[src/rtl/sum_buf_pkg.sv]
// Shared defaults, types and occupancy encoding for the sum stream buffer.
// Optional parity storage is selected by the SUM_BUF_PARITY_EN macro in the users of this package.
package sum_buf_pkg;

   localparam int DEF_WIDTH = 8;
   localparam int DEF_DEPTH = 4;
   localparam int DEF_CNT_W = 8;

   typedef logic [DEF_WIDTH-1:0]       data_t;
   typedef logic [$clog2(DEF_DEPTH)-1:0] ptr_t;
   typedef logic [$clog2(DEF_DEPTH):0]   level_t;

   typedef enum logic [1:0] {
      OCC_EMPTY   = 2'd0,
      OCC_PARTIAL = 2'd1,
      OCC_FULL    = 2'd2
   } occ_e;

endpackage

[src/rtl/sum_stream_buffer_if.sv]
// Producer/consumer bundle of the sum stream buffer; slave = buffer, master = its environment.
// With SUM_BUF_PARITY_EN defined the bundle also carries out_par.
interface sum_stream_buffer_if import sum_buf_pkg::*; #(
   parameter int WIDTH = DEF_WIDTH,
   parameter int DEPTH = DEF_DEPTH,
   parameter int CNT_W = DEF_CNT_W
);

   // Handshakes: a transfer happens on a rising edge where valid and ready are both 1;
   // ready and valid driven by the buffer depend only on its registered state.
   logic                     in_valid;
   logic [WIDTH-1:0]         in_data;
   logic                     in_ready;
   logic                     out_valid;
   logic [WIDTH-1:0]         out_data;
   logic                     out_ready;
   logic [$clog2(DEPTH):0]   level;
   logic [CNT_W-1:0]         drop_cnt;
`ifdef SUM_BUF_PARITY_EN
   logic                     out_par;

   modport slave (
      input  in_valid, in_data, out_ready,
      output in_ready, out_valid, out_data, level, drop_cnt, out_par
   );
   modport master (
      output in_valid, in_data, out_ready,
      input  in_ready, out_valid, out_data, level, drop_cnt, out_par
   );
`else
   modport slave (
      input  in_valid, in_data, out_ready,
      output in_ready, out_valid, out_data, level, drop_cnt
   );
   modport master (
      output in_valid, in_data, out_ready,
      input  in_ready, out_valid, out_data, level, drop_cnt
   );
`endif

endinterface

[src/rtl/sum_buf_mem.sv]
// Storage array of the sum stream buffer: one synchronous write port, one asynchronous read port.
// Contents are intentionally not reset.
module sum_buf_mem #(
   parameter int W     = 8,
   parameter int DEPTH = 4
) (
   input  logic                     clk,
   input  logic                     we,
   input  logic [$clog2(DEPTH)-1:0] waddr,
   input  logic [W-1:0]             wdata,
   input  logic [$clog2(DEPTH)-1:0] raddr,
   output logic [W-1:0]             rdata
);

   logic [W-1:0] mem_q [DEPTH];

   always_ff @(posedge clk) begin
      if (we) begin
         mem_q[waddr] <= wdata;
      end
   end

   assign rdata = mem_q[raddr];

endmodule

[src/rtl/sum_stream_buffer.sv]
// FWFT FIFO behind the registered adder: captures sums, drops and counts them when full.
// Define SUM_BUF_PARITY_EN to store an even-parity bit per entry and drive out_par.
module sum_stream_buffer import sum_buf_pkg::*; #(
   parameter int WIDTH = DEF_WIDTH,
   parameter int DEPTH = DEF_DEPTH,
   parameter int CNT_W = DEF_CNT_W
) (
   input  logic                clk,
   input  logic                rst,
   sum_stream_buffer_if.slave  bus,
   output occ_e                occ_state
);

   localparam int PTR_W = $clog2(DEPTH);
   localparam int LVL_W = PTR_W + 1;
`ifdef SUM_BUF_PARITY_EN
   localparam int ENTRY_W = WIDTH + 1;
`else
   localparam int ENTRY_W = WIDTH;
`endif

   logic [PTR_W-1:0] wr_ptr_q, wr_ptr_d;
   logic [PTR_W-1:0] rd_ptr_q, rd_ptr_d;
   logic [LVL_W-1:0] level_q, level_d;
   logic [CNT_W-1:0] drop_cnt_q, drop_cnt_d;
   occ_e             occ_q, occ_d;
   logic             in_ready_q, in_ready_d;
   logic             out_valid_q, out_valid_d;
   logic             push, pop, drop;
   logic [ENTRY_W-1:0] wr_entry, rd_entry;

   always_comb begin
      push = bus.in_valid && in_ready_q;
      pop  = out_valid_q && bus.out_ready;
      drop = bus.in_valid && !in_ready_q;

      wr_ptr_d = push ? wr_ptr_q + PTR_W'(1) : wr_ptr_q;
      rd_ptr_d = pop  ? rd_ptr_q + PTR_W'(1) : rd_ptr_q;

      level_d = level_q;
      if (push && !pop) begin
         level_d = level_q + LVL_W'(1);
      end else if (pop && !push) begin
         level_d = level_q - LVL_W'(1);
      end

      drop_cnt_d = drop_cnt_q;
      if (drop && (drop_cnt_q != {CNT_W{1'b1}})) begin
         drop_cnt_d = drop_cnt_q + CNT_W'(1);
      end

      occ_d = occ_q;
      case (occ_q)
         OCC_EMPTY: begin
            if (push) occ_d = OCC_PARTIAL;
         end
         OCC_PARTIAL: begin
            if (push && !pop && (level_q == LVL_W'(DEPTH - 1))) begin
               occ_d = OCC_FULL;
            end else if (pop && !push && (level_q == LVL_W'(1))) begin
               occ_d = OCC_EMPTY;
            end
         end
         OCC_FULL: begin
            if (pop) occ_d = OCC_PARTIAL;
         end
         default: occ_d = OCC_EMPTY;
      endcase

      // Handshake flags are registered from the next level so they never see in_valid/out_ready.
      in_ready_d  = (level_d != LVL_W'(DEPTH));
      out_valid_d = (level_d != LVL_W'(0));
   end

   always_ff @(posedge clk) begin
      if (rst) begin
         wr_ptr_q    <= '0;
         rd_ptr_q    <= '0;
         level_q     <= '0;
         drop_cnt_q  <= '0;
         occ_q       <= OCC_EMPTY;
         in_ready_q  <= 1'b1;
         out_valid_q <= 1'b0;
      end else begin
         wr_ptr_q    <= wr_ptr_d;
         rd_ptr_q    <= rd_ptr_d;
         level_q     <= level_d;
         drop_cnt_q  <= drop_cnt_d;
         occ_q       <= occ_d;
         in_ready_q  <= in_ready_d;
         out_valid_q <= out_valid_d;
      end
   end

`ifdef SUM_BUF_PARITY_EN
   assign wr_entry = {^bus.in_data, bus.in_data};
`else
   assign wr_entry = bus.in_data;
`endif

   sum_buf_mem #(
      .W     (ENTRY_W),
      .DEPTH (DEPTH)
   ) u_mem (
      .clk   (clk),
      .we    (push && !rst),
      .waddr (wr_ptr_q),
      .wdata (wr_entry),
      .raddr (rd_ptr_q),
      .rdata (rd_entry)
   );

   assign bus.in_ready  = in_ready_q;
   assign bus.out_valid = out_valid_q;
   assign bus.out_data  = rd_entry[WIDTH-1:0];
   assign bus.level     = level_q;
   assign bus.drop_cnt  = drop_cnt_q;
`ifdef SUM_BUF_PARITY_EN
   assign bus.out_par   = rd_entry[WIDTH];
`endif
   assign occ_state     = occ_q;

endmodule

[src/flat_wrapper.sv]
// flat-port wrapper written by rule: the top's interface ports become plain ports
module sum_stream_buffer_flat import sum_buf_pkg::*;
#(
   parameter int WIDTH = DEF_WIDTH,
   parameter int DEPTH = DEF_DEPTH,
   parameter int CNT_W = DEF_CNT_W
)
  (clk, rst, occ_state, bus_in_valid, bus_in_data, bus_out_ready, bus_in_ready, bus_out_valid, bus_out_data, bus_level, bus_drop_cnt);
  sum_stream_buffer_if #(.WIDTH(WIDTH), .DEPTH(DEPTH), .CNT_W(CNT_W)) bus_i ();
  input  logic clk;
  input  logic rst;
  output occ_e occ_state;
  input wire logic [$bits(bus_i.in_valid)-1:0] bus_in_valid;
  input wire logic [$bits(bus_i.in_data)-1:0] bus_in_data;
  input wire logic [$bits(bus_i.out_ready)-1:0] bus_out_ready;
  output wire logic [$bits(bus_i.in_ready)-1:0] bus_in_ready;
  output wire logic [$bits(bus_i.out_valid)-1:0] bus_out_valid;
  output wire logic [$bits(bus_i.out_data)-1:0] bus_out_data;
  output wire logic [$bits(bus_i.level)-1:0] bus_level;
  output wire logic [$bits(bus_i.drop_cnt)-1:0] bus_drop_cnt;
  assign bus_i.in_valid = bus_in_valid;
  assign bus_i.in_data = bus_in_data;
  assign bus_i.out_ready = bus_out_ready;
  assign bus_in_ready = bus_i.in_ready;
  assign bus_out_valid = bus_i.out_valid;
  assign bus_out_data = bus_i.out_data;
  assign bus_level = bus_i.level;
  assign bus_drop_cnt = bus_i.drop_cnt;
  sum_stream_buffer #(.WIDTH(WIDTH), .DEPTH(DEPTH), .CNT_W(CNT_W)) u_core (.clk(clk), .rst(rst), .bus(bus_i), .occ_state(occ_state));
endmodule
[config.mk]
export PLATFORM = ihp-sg13g2
export DESIGN_NAME = sum_stream_buffer_flat
export DESIGN_NICKNAME = d
export VERILOG_FILES = /design/src/rtl/sum_buf_pkg.sv /design/src/rtl/sum_stream_buffer_if.sv /design/src/rtl/sum_buf_mem.sv /design/src/rtl/sum_stream_buffer.sv /design/src/flat_wrapper.sv
export SDC_FILE = /design/constraint.sdc
export NUM_CORES = 1
export LEC_CHECK = 0
export CORE_ASPECT_RATIO = 1.75
export CORE_MARGIN = 30
export CORE_UTILIZATION = 30
export DETAILED_ROUTE_END_ITERATION = 8
export DONT_BUFFER_PORTS = 1
export MAX_ROUTING_LAYER = Metal4
export PLACE_DENSITY = 0.51
export SLEW_MARGIN = 10
export SYNTH_ARGS = -nofsm -noshare
export SYNTH_HDL_FRONTEND = slang
export SYNTH_HIERARCHICAL = 1
export SYNTH_SLANG_ARGS = --single-unit
[constraint.sdc]
create_clock -name clk -period 1.1 [get_ports clk]
set_input_delay 0.11 -clock clk [delete_from_list [all_inputs] [get_ports clk]]
set_output_delay 0.11 -clock clk [all_outputs]
set_load 0.02 [all_outputs]
# Word level (Yosys, flattened, before mapping)
# Memories as Yosys holds them, arrays and structs flattened. A register that Yosys moved wholly into a read port is not among the register bits.
# Index checks and enable logic that the tools add are counted.
[word_totals]
ram_bits = 32
out_inout_bits = 23
in_bits = 12
n_memories = 1
reg_bits = 19
word_cells = 49
romBits = 0
latch_bits = 0
[mem_list]
columns = ["memory", "words", "width", "rd", "rd_clocked_by_memory_dff", "wr", "line_no", "rtl"]
rows = [
  ["u_core.u_mem.mem_q", 4, 8, 1, 1, 1, "sum_buf_mem.sv:15", "logic [W-1:0] mem_q [DEPTH];"],
]
[op_classes]
order_cmp = 0
mul = 0
n_div = 0
mux = 11
shift = 0
bitwise = 0
n_eq_ne = 9
n_addsub = 5
reduce_logical = 16
[op_table]
columns = ["operator", "count"]
rows = [
  ["two-way mux 2 bit", 6],
  ["logical AND 1 bit", 9],
  ["adder 8 x 1 -> 8 bit (second input constant)", 1],
  ["inequality test 8 bit (second input constant)", 1],
  ["two-way mux 3 bit", 2],
  ["case mux 2 bit (3 select lines)", 1],
  ["adder 2 x 1 -> 2 bit (second input constant)", 2],
  ["zero test 1 bit", 4],
  ["inequality test 2 x 1 -> 1 bit (second input constant)", 2],
  ["adder 3 x 1 -> 3 bit (second input constant)", 1],
  ["equality test 3 x 1 -> 1 bit (second input constant)", 1],
  ["equality test 3 x 2 -> 1 bit (second input constant)", 1],
  ["inequality test 3 x 1 -> 1 bit (second input constant)", 1],
  ["inequality test 3 bit (second input constant)", 1],
  ["AND reduction 3 bit", 1],
  ["nonzero test 3 bit", 1],
  ["subtractor 3 x 1 -> 3 bit (second input constant)", 1],
  ["equality test 2 x 1 -> 1 bit (second input constant)", 1],
  ["equality test 2 bit (second input constant)", 1],
  ["zero test 2 bit", 1],
  ["two-way mux 1 bit", 2],
]

# Longest topological paths before layout
# Gate-level depths: netlist (run 1).
[depth]
word_depth = 7
mapped_depth = 6
depth_no_buf = 5

# By module
# The synthesis (run 1) kept the hierarchy.
[by_module_without_submodules]
columns = ["module", "instances", "seq_area_each_um2", "cells_per_inst", "area_each_um2"]
rows = [
  ["sum_buf_mem", 1, 1567.6, 83, 2561.9],
  ["sum_stream_buffer", 1, 930.8, 112, 1906.9],
]

# Worst setup path after synthesis (run 1)
# OpenSTA, ideal clock, no wires.
[synth_timing]
path_kind = "input to register"
start = "input port rst"
end = "memory u_core.u_mem.mem_q[0][0]"
path_buffers = 2
path_stages = 6
path_slack_ns = -0.086
setup_ns = 0.122
t_arrival_ns = 1.064
path_cell_list = "buf_1 buf_1 nor2_1 inv_4 nor3_2 mux2_1"
[synth_between]
elab_chain_len = 4
[synth_lines]
columns = ["item", "line_no", "rtl"]
rows = [
  ["from (decl)", "flat_wrapper.sv:11", "input logic rst;"],
  ["zero test 1 bit", "sum_stream_buffer.sv:106", ".we (push && !rst),"],
  ["logical AND 1 bit", "sum_stream_buffer.sv:106", ""],
  ["two-way mux 1 bit", "sum_buf_mem.sv:18", "if (we) begin"],
  ["two-way mux 1 bit (not written as such)", "sum_buf_mem.sv:19", "mem_q[waddr] <= wdata;"],
  ["to (decl)", "sum_buf_mem.sv:15", ""],
]
# No other way between the ends.

# Worst setup path after layout (run 1)
[layout_timing]
start = "register u_core.in_ready_q (netlist: u_core/bus.in_ready)"
end = "memory u_core.u_mem.mem_q[2][6]"
[layout_between]
elab_chain_len = 4
[layout_lines]
columns = ["item", "line_no", "rtl"]
rows = [
  ["from (decl)", "sum_stream_buffer.sv:27", "logic in_ready_q, in_ready_d;"],
  ["from (signal assigned)", "sum_stream_buffer.sv:90", "in_ready_q <= in_ready_d;"],
  ["logical AND 1 bit", "sum_stream_buffer.sv:33", "push = bus.in_valid && in_ready_q;"],
  ["logical AND 1 bit", "sum_stream_buffer.sv:106", ""],
  ["two-way mux 1 bit", "sum_buf_mem.sv:18", ""],
  ["two-way mux 1 bit (not written as such)", "sum_buf_mem.sv:19", ""],
]
# No other way between the ends.

==> results.cfg, run 1 <==
[final_layout]
final_core_util = 0.3598
diodes = 0
syn2layout_area_growth_pct = 17.17
final_nets = 285
drive_gt1_frac = 0.1051
final_area_mm2 = 0.005236

[detailed_routing]
drt_wl_total_um = 7908
metal3_length_um = 3678
antenna_left = 0
viasPerCell = 5.583
routed.top_layer = Metal4
vias = 1541
dr_wl_metal4_um = 60
wl_metal2_um = 4169
first_iter_violations = 39
drc_errors = 0
drtPass1Iterations = 4
wire_per_inst_um = 28.65

[die]
ios = 35
rows = 42
fp.dieW_um = 152.3
taps = 0
die_h_um = 221.5
dieArea_mm2 = 0.03372
floorplan.initialDensity = 0.3070
coreArea_mm2 = 0.01456

[pwr]
internal-power_w = 0.004066
p_clk_frac = 0.218
peakVddDrop_mv = 5.456
p_switching_w = 0.0009260
switching_share = 0.1855
p_comb_frac = 0.132
p_leak_nw = 603.1
p_per_area_mw_per_mm2 = 953.5
p_seq_frac = 0.649

[clocking]
cts-root-buf = buf_8
cts_post_setup_buffers_inserted = 0
cts_tree = done
h-tree-depth = 3
clk_latency_ps = 170
clk_pin_slew_ps = 30
cts_inserted_buffers = 9
cts_buffer_depth = 2
cts.sinks = 51

[global_route]
overflow = 0
grt_pass1_vias = 1640
grt_pass1_wl_um = 11960
grt_max_degree = 14
groute.usage.overall = 0.04641
antenna_found_initial = 0

[yosys]
yosys.area.top_type_share = 0.5591
ys_ff_latch = 51
synthFlopType = dfrbpq_1
yosysTopAreaCell = dfrbpq_1
synth_cell_types = 37
netlist_top_cells_area = dfrbpq_1 56%, mux2_1 15%, mux4_1 6.8%
synth.yosys.seq_area_share = 0.5591
synth_cells = 195
yosysMostFrequentCell = dfrbpq_1
ys_warn_count = 5
syn_area_per_cell_um2 = 22.92
synthTopCellsByCount = 51 x dfrbpq_1, 37 x mux2_1, 13 x nor2_1
synth_area_mm2 = 0.004469

[critical_path]
crit_path_start_kind = register
crit_required_ps = 1160
cp_slowest_cell = dfrbpq_1
end_kind = register
crit_type = register to register
slowest_delay_ps = 210
path_cells = nand2_1 > nor2_2 > inv_4 > nor3_2 > buf_8 > mux2_1
crit_fanout = 8
critPathArrivalTime_ps = 1040

[min_path]
hold_path_class = input port to register

[timing]
totalNegativeSetupSlack_ps = 0
fin_skew_ps = 2.038
rsz0062_at_grt = false
report.final.slew_viol_count = 0
fin_ws_ps = 113.6
maxSlewHeadroom = 0.9155
hold_ws_ps = 50.69
finalCriticalPeriod_ps = 986.4
period_share = 0.8967
worst_pin_slew_ps = 211.8
setup_viol = 0
fmax_mhz = 1014
hold_viol = 0
drv_fanout = 0

[job]
drv_cap = 0

[placed_design]
gp_congestion = 0.6179
post_dp_cell_area_mm2 = 0.004939
port_buffers = 0
pre_cts_ws_ps = 93.06
place_hpwl_um = 5917

[status]
status = completed
metal layers:
| metal | track usage | vias to the layer above |
|---|---|---|
| Metal5 | - | - |
| Metal4 | 0 | 0 |
| Metal3 | 0.05499 | 11 |
| Metal2 | 0.08143 | 680 |
| Metal1 | - | 850 |
layout make-up:
type | instances | area (um2)
fillers | 935 | 9319
flip-flops and latches | 51 | 2500
multi-input cells | 129 | 1831
tie cells | 51 | 370.1
repair buffers | 26 | 261.3
clock buffers | 9 | 212.3
inverters | 5 | 34.47
clock inverters | 5 | 27.22
repair_timing:
item	in CTS	in global routing
endpoints found under the hold margin	13	0
resized for setup	0	2
hold buffers	2	0
endpoints found under the setup margin	0	6
kinds of logic (layout without fill, tap and decap cells):
logic type / Yosys count / in the layout / synth area share
compound gates: 13 / 13 / 0.03166
xor+xnor: 6 / 6 / 0.01949
buf+inv: 13 / 45 / 0.02883
flops: 51 / 51 / 0.5591
mux: 46 / 46 / 0.2229
other cells: 2 / 51 / 0.003248
simple gates: 64 / 64 / 0.1348
worst paths after layout:
| check | from | to | slack, ps | cells after the start |
|---|---|---|---|---|
| worst min-delay path | rst | u_core/bus.drop_cnt[2] | 50 | 2 |
| worst max register to register | u_core/bus.in_ready | u_core/u_mem/mem_q[2][6] | 110 | 6 |
| worst min register to register | u_core/u_mem/mem_q[0][5] | u_core/u_mem/mem_q[0][5] | 320 | 1 |
| worst max-delay path | u_core/bus.in_ready | u_core/u_mem/mem_q[2][6] | 110 | 6 |
power groups by stage:
stage               combinational (W)  clock, W  sequential, W
finish                       0.000661   0.00109        0.00324
global route                 0.000734   0.00120        0.00328
CTS                          0.000677   0.00113        0.00325
detailed placement           0.000662         0        0.00327
global placement             0.000655         0        0.00327
floorplan                    0.000565         0        0.00321
through the flow:
step	instances	power, W
floorplan	244	0.003778
global placement	258	0.003924
detailed placement	258	0.003937
CTS	274	0.005054
global route	276	0.005216
finish	276	0.004993
state kept, by name, indices dropped and copies added, names as in the netlist:
register and count:
u_core/bus.drop_cnt 8, u_core/bus.in_ready 1, u_core/bus.level 3, u_core/bus.out_valid 1
u_core/occ_state 2, u_core/rd_ptr_q 2, u_core/u_mem/mem_q 32, u_core/wr_ptr_q 2
worst max-delay path, delay by kind of cell, from the launching register on:
kind	cells	cell delay, ps
multiplexers	1	160
AND/OR/NAND/NOR	3	330
buffers and inverters	2	160
flip-flops	1	210
layout by cell type, fill, tap and decap left out, types with 2 or more instances in the layout:
cell type / n
tiehi: 51
dfrbpq_1: 50
mux2_1: 37
buf_1: 18
buf_8: 12
nor2_1: 12
nor2b_1: 9
nor3_1: 9
inv_1: 8
nand2_1: 8
nand3_1: 8
mux4_1: 8
a21oi_1: 6
xnor2_1: 3
a21o_1: 3
xor2_1: 3
buf_2: 3
nand2_2: 2
nand2b_1: 2
nand3b_1: 2
dlygate4sd3_1: 2
nor3_2: 2
(Power assumes the default switching activity.)
==> run 2, diff against run 1 <==
- CORE_ASPECT_RATIO: 1.75 -> default
- PLACE_DENSITY: 0.51 -> 0.45
==> run 2 against run 1 <==
Against the previous run:
- clock skew up 2.6 ps
- total power down 6.8%
- setup slack worse by 11 ps
- routed wire length down 0.94%
- sequential power about the same
- count of clock-buffer cells in the layout unchanged
==> results.cfg, run 2 (synthesis gave the netlist of run 1 again) <==
[status]
status = completed

[timing]
rsz0062_at_grt = false
totalNegativeSetupSlack_ps = 0
fin_skew_ps = 4.652
hold_ws_ps = 27.16
fmax_mhz = 1003
finalCriticalPeriod_ps = 996.9
worst_pin_slew_ps = 205.0
report.final.slew_viol_count = 0
drv_fanout = 0
setup_viol = 0
hold_viol = 0
period_share = 0.9063
maxSlewHeadroom = 0.9182

[critical_path]
crit_path_start = u_core/bus.in_ready
crit_path_start_kind = register
critPathArrivalTime_ps = 1120
r2r-end = u_core/u_mem/mem_q[0][3]
r2r_start = u_core/bus.in_ready
r2r_slack_ps = 100
crit_required_ps = 1220
endpoint = u_core/u_mem/mem_q[0][3]
crit_type = register to register
crit_fanout = 6
reg2reg_depth = 6
end_kind = register

[detailed_routing]
drt_wl_total_um = 7834
viasPerCell = 5.362
first_iter_violations = 47
antenna_left = 0
routed.top_layer = Metal3
drc_errors = 0
drtPass1Iterations = 4
wire_per_inst_um = 27.01
vias = 1555
metal3_length_um = 3791
wl_metal2_um = 4043
dr_wl_metal4_um = 0

[placed_design]
port_buffers = 0
gp_congestion = 0.6057
place_hpwl_um = 5759

[pwr]
p_switching_w = 0.0008812
p_leak_nw = 611.9
peakVddDrop_mv = 5.929
p_comb_frac = 0.149
p_clk_frac = 0.158
internal-power_w = 0.003769
p_per_area_mw_per_mm2 = 874.5
switching_share = 0.1895
p_seq_frac = 0.693

[die]
ios = 35
floorplan.initialDensity = 0.3042
fp.dieW_um = 182.1
dieArea_mm2 = 0.03314
taps = 0
coreArea_mm2 = 0.01469
die_h_um = 182.1
rows = 32

[final_layout]
layout_common_cells = 51 x tiehi, 50 x dfrbpq_1, 37 x mux2_1
final_core_util = 0.3620
top_register = u_core/u_mem/mem_q
syn2layout_area_growth_pct = 19.00
multi_input_area_mm2 = 0.001834
final_nets = 299
fillers = 919
final_common_cell = tiehi
drive_gt1_frac = 0.1034
diodes = 0
largest_reg_flops = 32
seq_area_mm2 = 0.002500

[global_route]
antenna_found_initial = 0
grt_pass1_wl_um = 12040
overflow = 0
grt_max_degree = 18
grt_pass1_vias = 1745
groute.usage.overall = 0.04638

[clocking]
h-tree-depth = 3
clk_pin_slew_ps = 50
cts.sinks = 51
cts_tree = done
clk_latency_ps = 230
cts_buffer_depth = 2
cts-root-buf = buf_4
cts_inserted_buffers = 9

[min_path]
min-delay-start = rst
hold_path_class = input port to register

[job]
drv_cap = 0
[run 2: layout make-up]
class                   instances  share of cell area
inverters                       5            0.006482
multi-input cells             129              0.3449
tie cells                      51             0.06960
clock inverters                 5            0.005118
clock buffers                   9             0.02457
flip-flops and latches         51              0.4701
repair buffers                 40             0.07915
[run 2: metal layers]
metal / vias to the layer above / track usage
Metal1: 879 / -
Metal2: 676 / 0.07533
Metal3: 0 / 0.06001
Metal4: 0 / 0
Metal5: - / -
[run 2: timing repair]
item / 4_1_cts / 5_1_grt
endpoints found under the hold margin: 48 / 1
resized for setup: 1 / 3
pin swaps: 0 / 1
endpoints found under the setup margin: 6 / 20
hold buffers: 10 / 1
setup buffers: 0 / 3
[run 2: per-stage QoR]
step	instance area (um2)	total power [W]	cells	setup WS, ps
2_1_floorplan	4830	0.003778	244	9.523
3_3_place_gp	4932	0.003924	260	102.0
3_5_place_dp	4932	0.003925	260	64.44
4_1_cts	5255	0.004712	284	23.02
5_1_grt	5318	0.004862	290	9.613
6_report	5318	0.004651	290	103.1
[run 2: power by group through the flow]
stage	combinational, W	sequential (W)	clock, W
final	0.000691	0.00322	0.000735
after CTS	0.000692	0.00324	0.000783
after global routing	0.000759	0.00326	0.000842
after detailed placement	0.000651	0.00327	0
after floorplan	0.000565	0.00321	0
after global placement	0.000650	0.00327	0
[run 2: worst min path at each step]
stage          cells after the start  slack, ps                        to
4_1_cts                            1          4  u_core/u_mem/mem_q[1][3]
3_3_place_gp                       1        180    u_core/bus.drop_cnt[7]
2_1_floorplan                      2        240       u_core/occ_state[0]
6_report                           2         30       u_core/occ_state[0]
5_1_grt                            2          1       u_core/occ_state[0]
3_5_place_dp                       1        180       u_core/bus.level[1]
[run 2: worst max-delay path: stages (launching register included)]
cell	delay [ps]
dfrbpq_1	230
nand2_2	70
nor2_2	110
inv_4	40
nor3_2	100
buf_4	150
mux2_1	160
==> run 3, diff against run 2 <==
- REMOVE_ABC_BUFFERS: default -> 1
==> run 3 against run 2 <==
Against the previous run:
- sequential cell count unchanged
- sequential share of layout area is essentially flat
- die area did not move
- combinational power about the same
- clock skew rose by 1.8 ps
- non-clock buffer count unchanged
- cell count stayed put
- maximum frequency fell by 1.1%
- setup slack got worse by 11 ps
- final area is 0.10% higher
- critical path type unchanged
- highest routed layer unchanged
==> results.cfg, run 3 (synthesis gave the netlist of run 1 again) <==
[timing]
setup_viol = 0
rsz0062_at_grt = true
hold_viol = 0
hold_ws_ps = 31.30
drv_fanout = 0
report.final.slew_viol_count = 0
period_share = 0.9162
finalCriticalPeriod_ps = 1008
worst_pin_slew_ps = 198.0
totalNegativeSetupSlack_ps = 0
fin_skew_ps = 6.455
fmax_mhz = 992.2
maxSlewHeadroom = 0.9210

[final_layout]
final_area_mm2 = 0.005323
top_register = u_core/u_mem/mem_q
fillers = 949
drive_gt1_frac = 0.1069
final_nets = 299
largest_reg_flops = 32
syn2layout_area_growth_pct = 19.12
final_common_cell = tiehi
diodes = 0
layout_common_cells = 51 x tiehi, 50 x dfrbpq_1, 37 x mux2_1

[detailed_routing]
antenna_left = 0
drtPass1Iterations = 3
wire_per_inst_um = 26.92
metal3_length_um = 3750
first_iter_violations = 40
drt_wl_total_um = 7807
wl_metal2_um = 4056
drc_errors = 0
vias = 1522
viasPerCell = 5.248
dr_wl_metal4_um = 0

[job]
drv_cap = 0

[die]
ios = 35
taps = 0
rows = 32
die_h_um = 182.1
floorplan.initialDensity = 0.3042
coreArea_mm2 = 0.01469
fp.dieW_um = 182.1
dieArea_mm2 = 0.03314

[critical_path]
r2r-end = u_core/u_mem/mem_q[2][0]
r2r_start = u_core/bus.in_ready
crit_fanout = 4
reg2reg_depth = 6
crit_path_start_kind = register
end_kind = register
crit_required_ps = 1220
critPathArrivalTime_ps = 1130
r2r_slack_ps = 90
crit_type = register to register

[pwr]
p_leak_nw = 604.0
p_per_area_mw_per_mm2 = 873.0
p_total_w = 0.004647
peakVddDrop_mv = 6.366

[clocking]
cts_tree = done
cts.sinks = 51
clk_latency_ps = 240
cts_buffer_depth = 2
cts_inserted_buffers = 9
h-tree-depth = 3
clk_pin_slew_ps = 50
cts_post_setup_buffers_inserted = 0
cts-root-buf = buf_4

[global_route]
antenna_found_initial = 0
groute.usage.overall = 0.04573
grt_max_degree = 18
overflow = 0
grt_pass1_vias = 1730
grt_pass1_wl_um = 11920

[min_path]
min-delay-start = rst
hold_depth = 2
hold_path_class = input port to register
hold_end = u_core/bus.level[2]

[placed_design]
post_dp_cell_area_mm2 = 0.004948
port_buffers = 0
gp_congestion = 0.6109
place_hpwl_um = 5753

[status]
status = completed
[run 3: cell types whose count changed in the layout (fill, tap and decap cells not counted)]
cell and delta:
nand2_2 -1, nand2_1 +1, nor3_2 +1, buf_1 -1, buf_2 +1, nor3_1 -1
[run 3: critical path, stage by stage (launching register included)]
cell and delay, ps:
dfrbpq_1 210, nand2_1 90, nor2_2 110, inv_4 40
nor3_2 140, buf_1 140, mux2_1 160
[run 3: report_power, final]
part | total [W] | internal (W) | switching [W]
Sequential | 0.00322 | 0.00306 | 0.000169
Combinational | 0.000688 | 0.000397 | 0.000291
Clock | 0.000735 | 0.000316 | 0.000418
[run 3: per-stage QoR]
stage | std cells | utilization | setup slack, ps
2_1_floorplan | 236 | - | -45.06
3_3_place_gp | 263 | 0.3368 | 40.56
3_5_place_dp | 263 | 0.3368 | 12.26
4_1_cts | 287 | 0.3589 | 33.55
5_1_grt | 290 | 0.3624 | -1.268
6_report | 290 | 0.3624 | 92.16
[run 3: cell type report]
type	count	area (um2)	area share
flip-flops and latches	51	2500	0.4697
multi-input cells	129	1838	0.3453
clock inverters	5	27.22	0.005112
clock buffers	9	130.6	0.02454
tie cells	51	370.1	0.06953
inverters	5	34.47	0.006476
repair buffers	40	422.8	0.07941
[run 3: worst max path at each step]
stage                         from                        to  slack, ps
2_1_floorplan  u_core/bus.in_ready  u_core/u_mem/mem_q[1][0]        -50
3_3_place_gp   u_core/bus.in_ready  u_core/u_mem/mem_q[2][5]         40
3_5_place_dp   u_core/bus.in_ready  u_core/u_mem/mem_q[2][7]         10
4_1_cts         u_core/rd_ptr_q[0]           bus_out_data[6]         30
5_1_grt        u_core/bus.in_ready  u_core/u_mem/mem_q[2][5]         -1
6_report       u_core/bus.in_ready  u_core/u_mem/mem_q[2][0]         90
[run 3: repair_timing]
action	4_1_cts	5_1_grt
resized for setup	1	6
setup endpoints to repair	3	15
endpoints found under the hold margin	49	1
hold buffers	10	1
[run 3: per-layer routing]
| layer | share of wire | GRT usage | vias up |
|---|---|---|---|
| Metal1 | - | - | 878 |
| Metal2 | 0.52 | 0.07613 | 644 |
| Metal3 | 0.48 | 0.05773 | 0 |
| Metal4 | 0 | 0 | 0 |
| Metal5 | 0 | - | - |
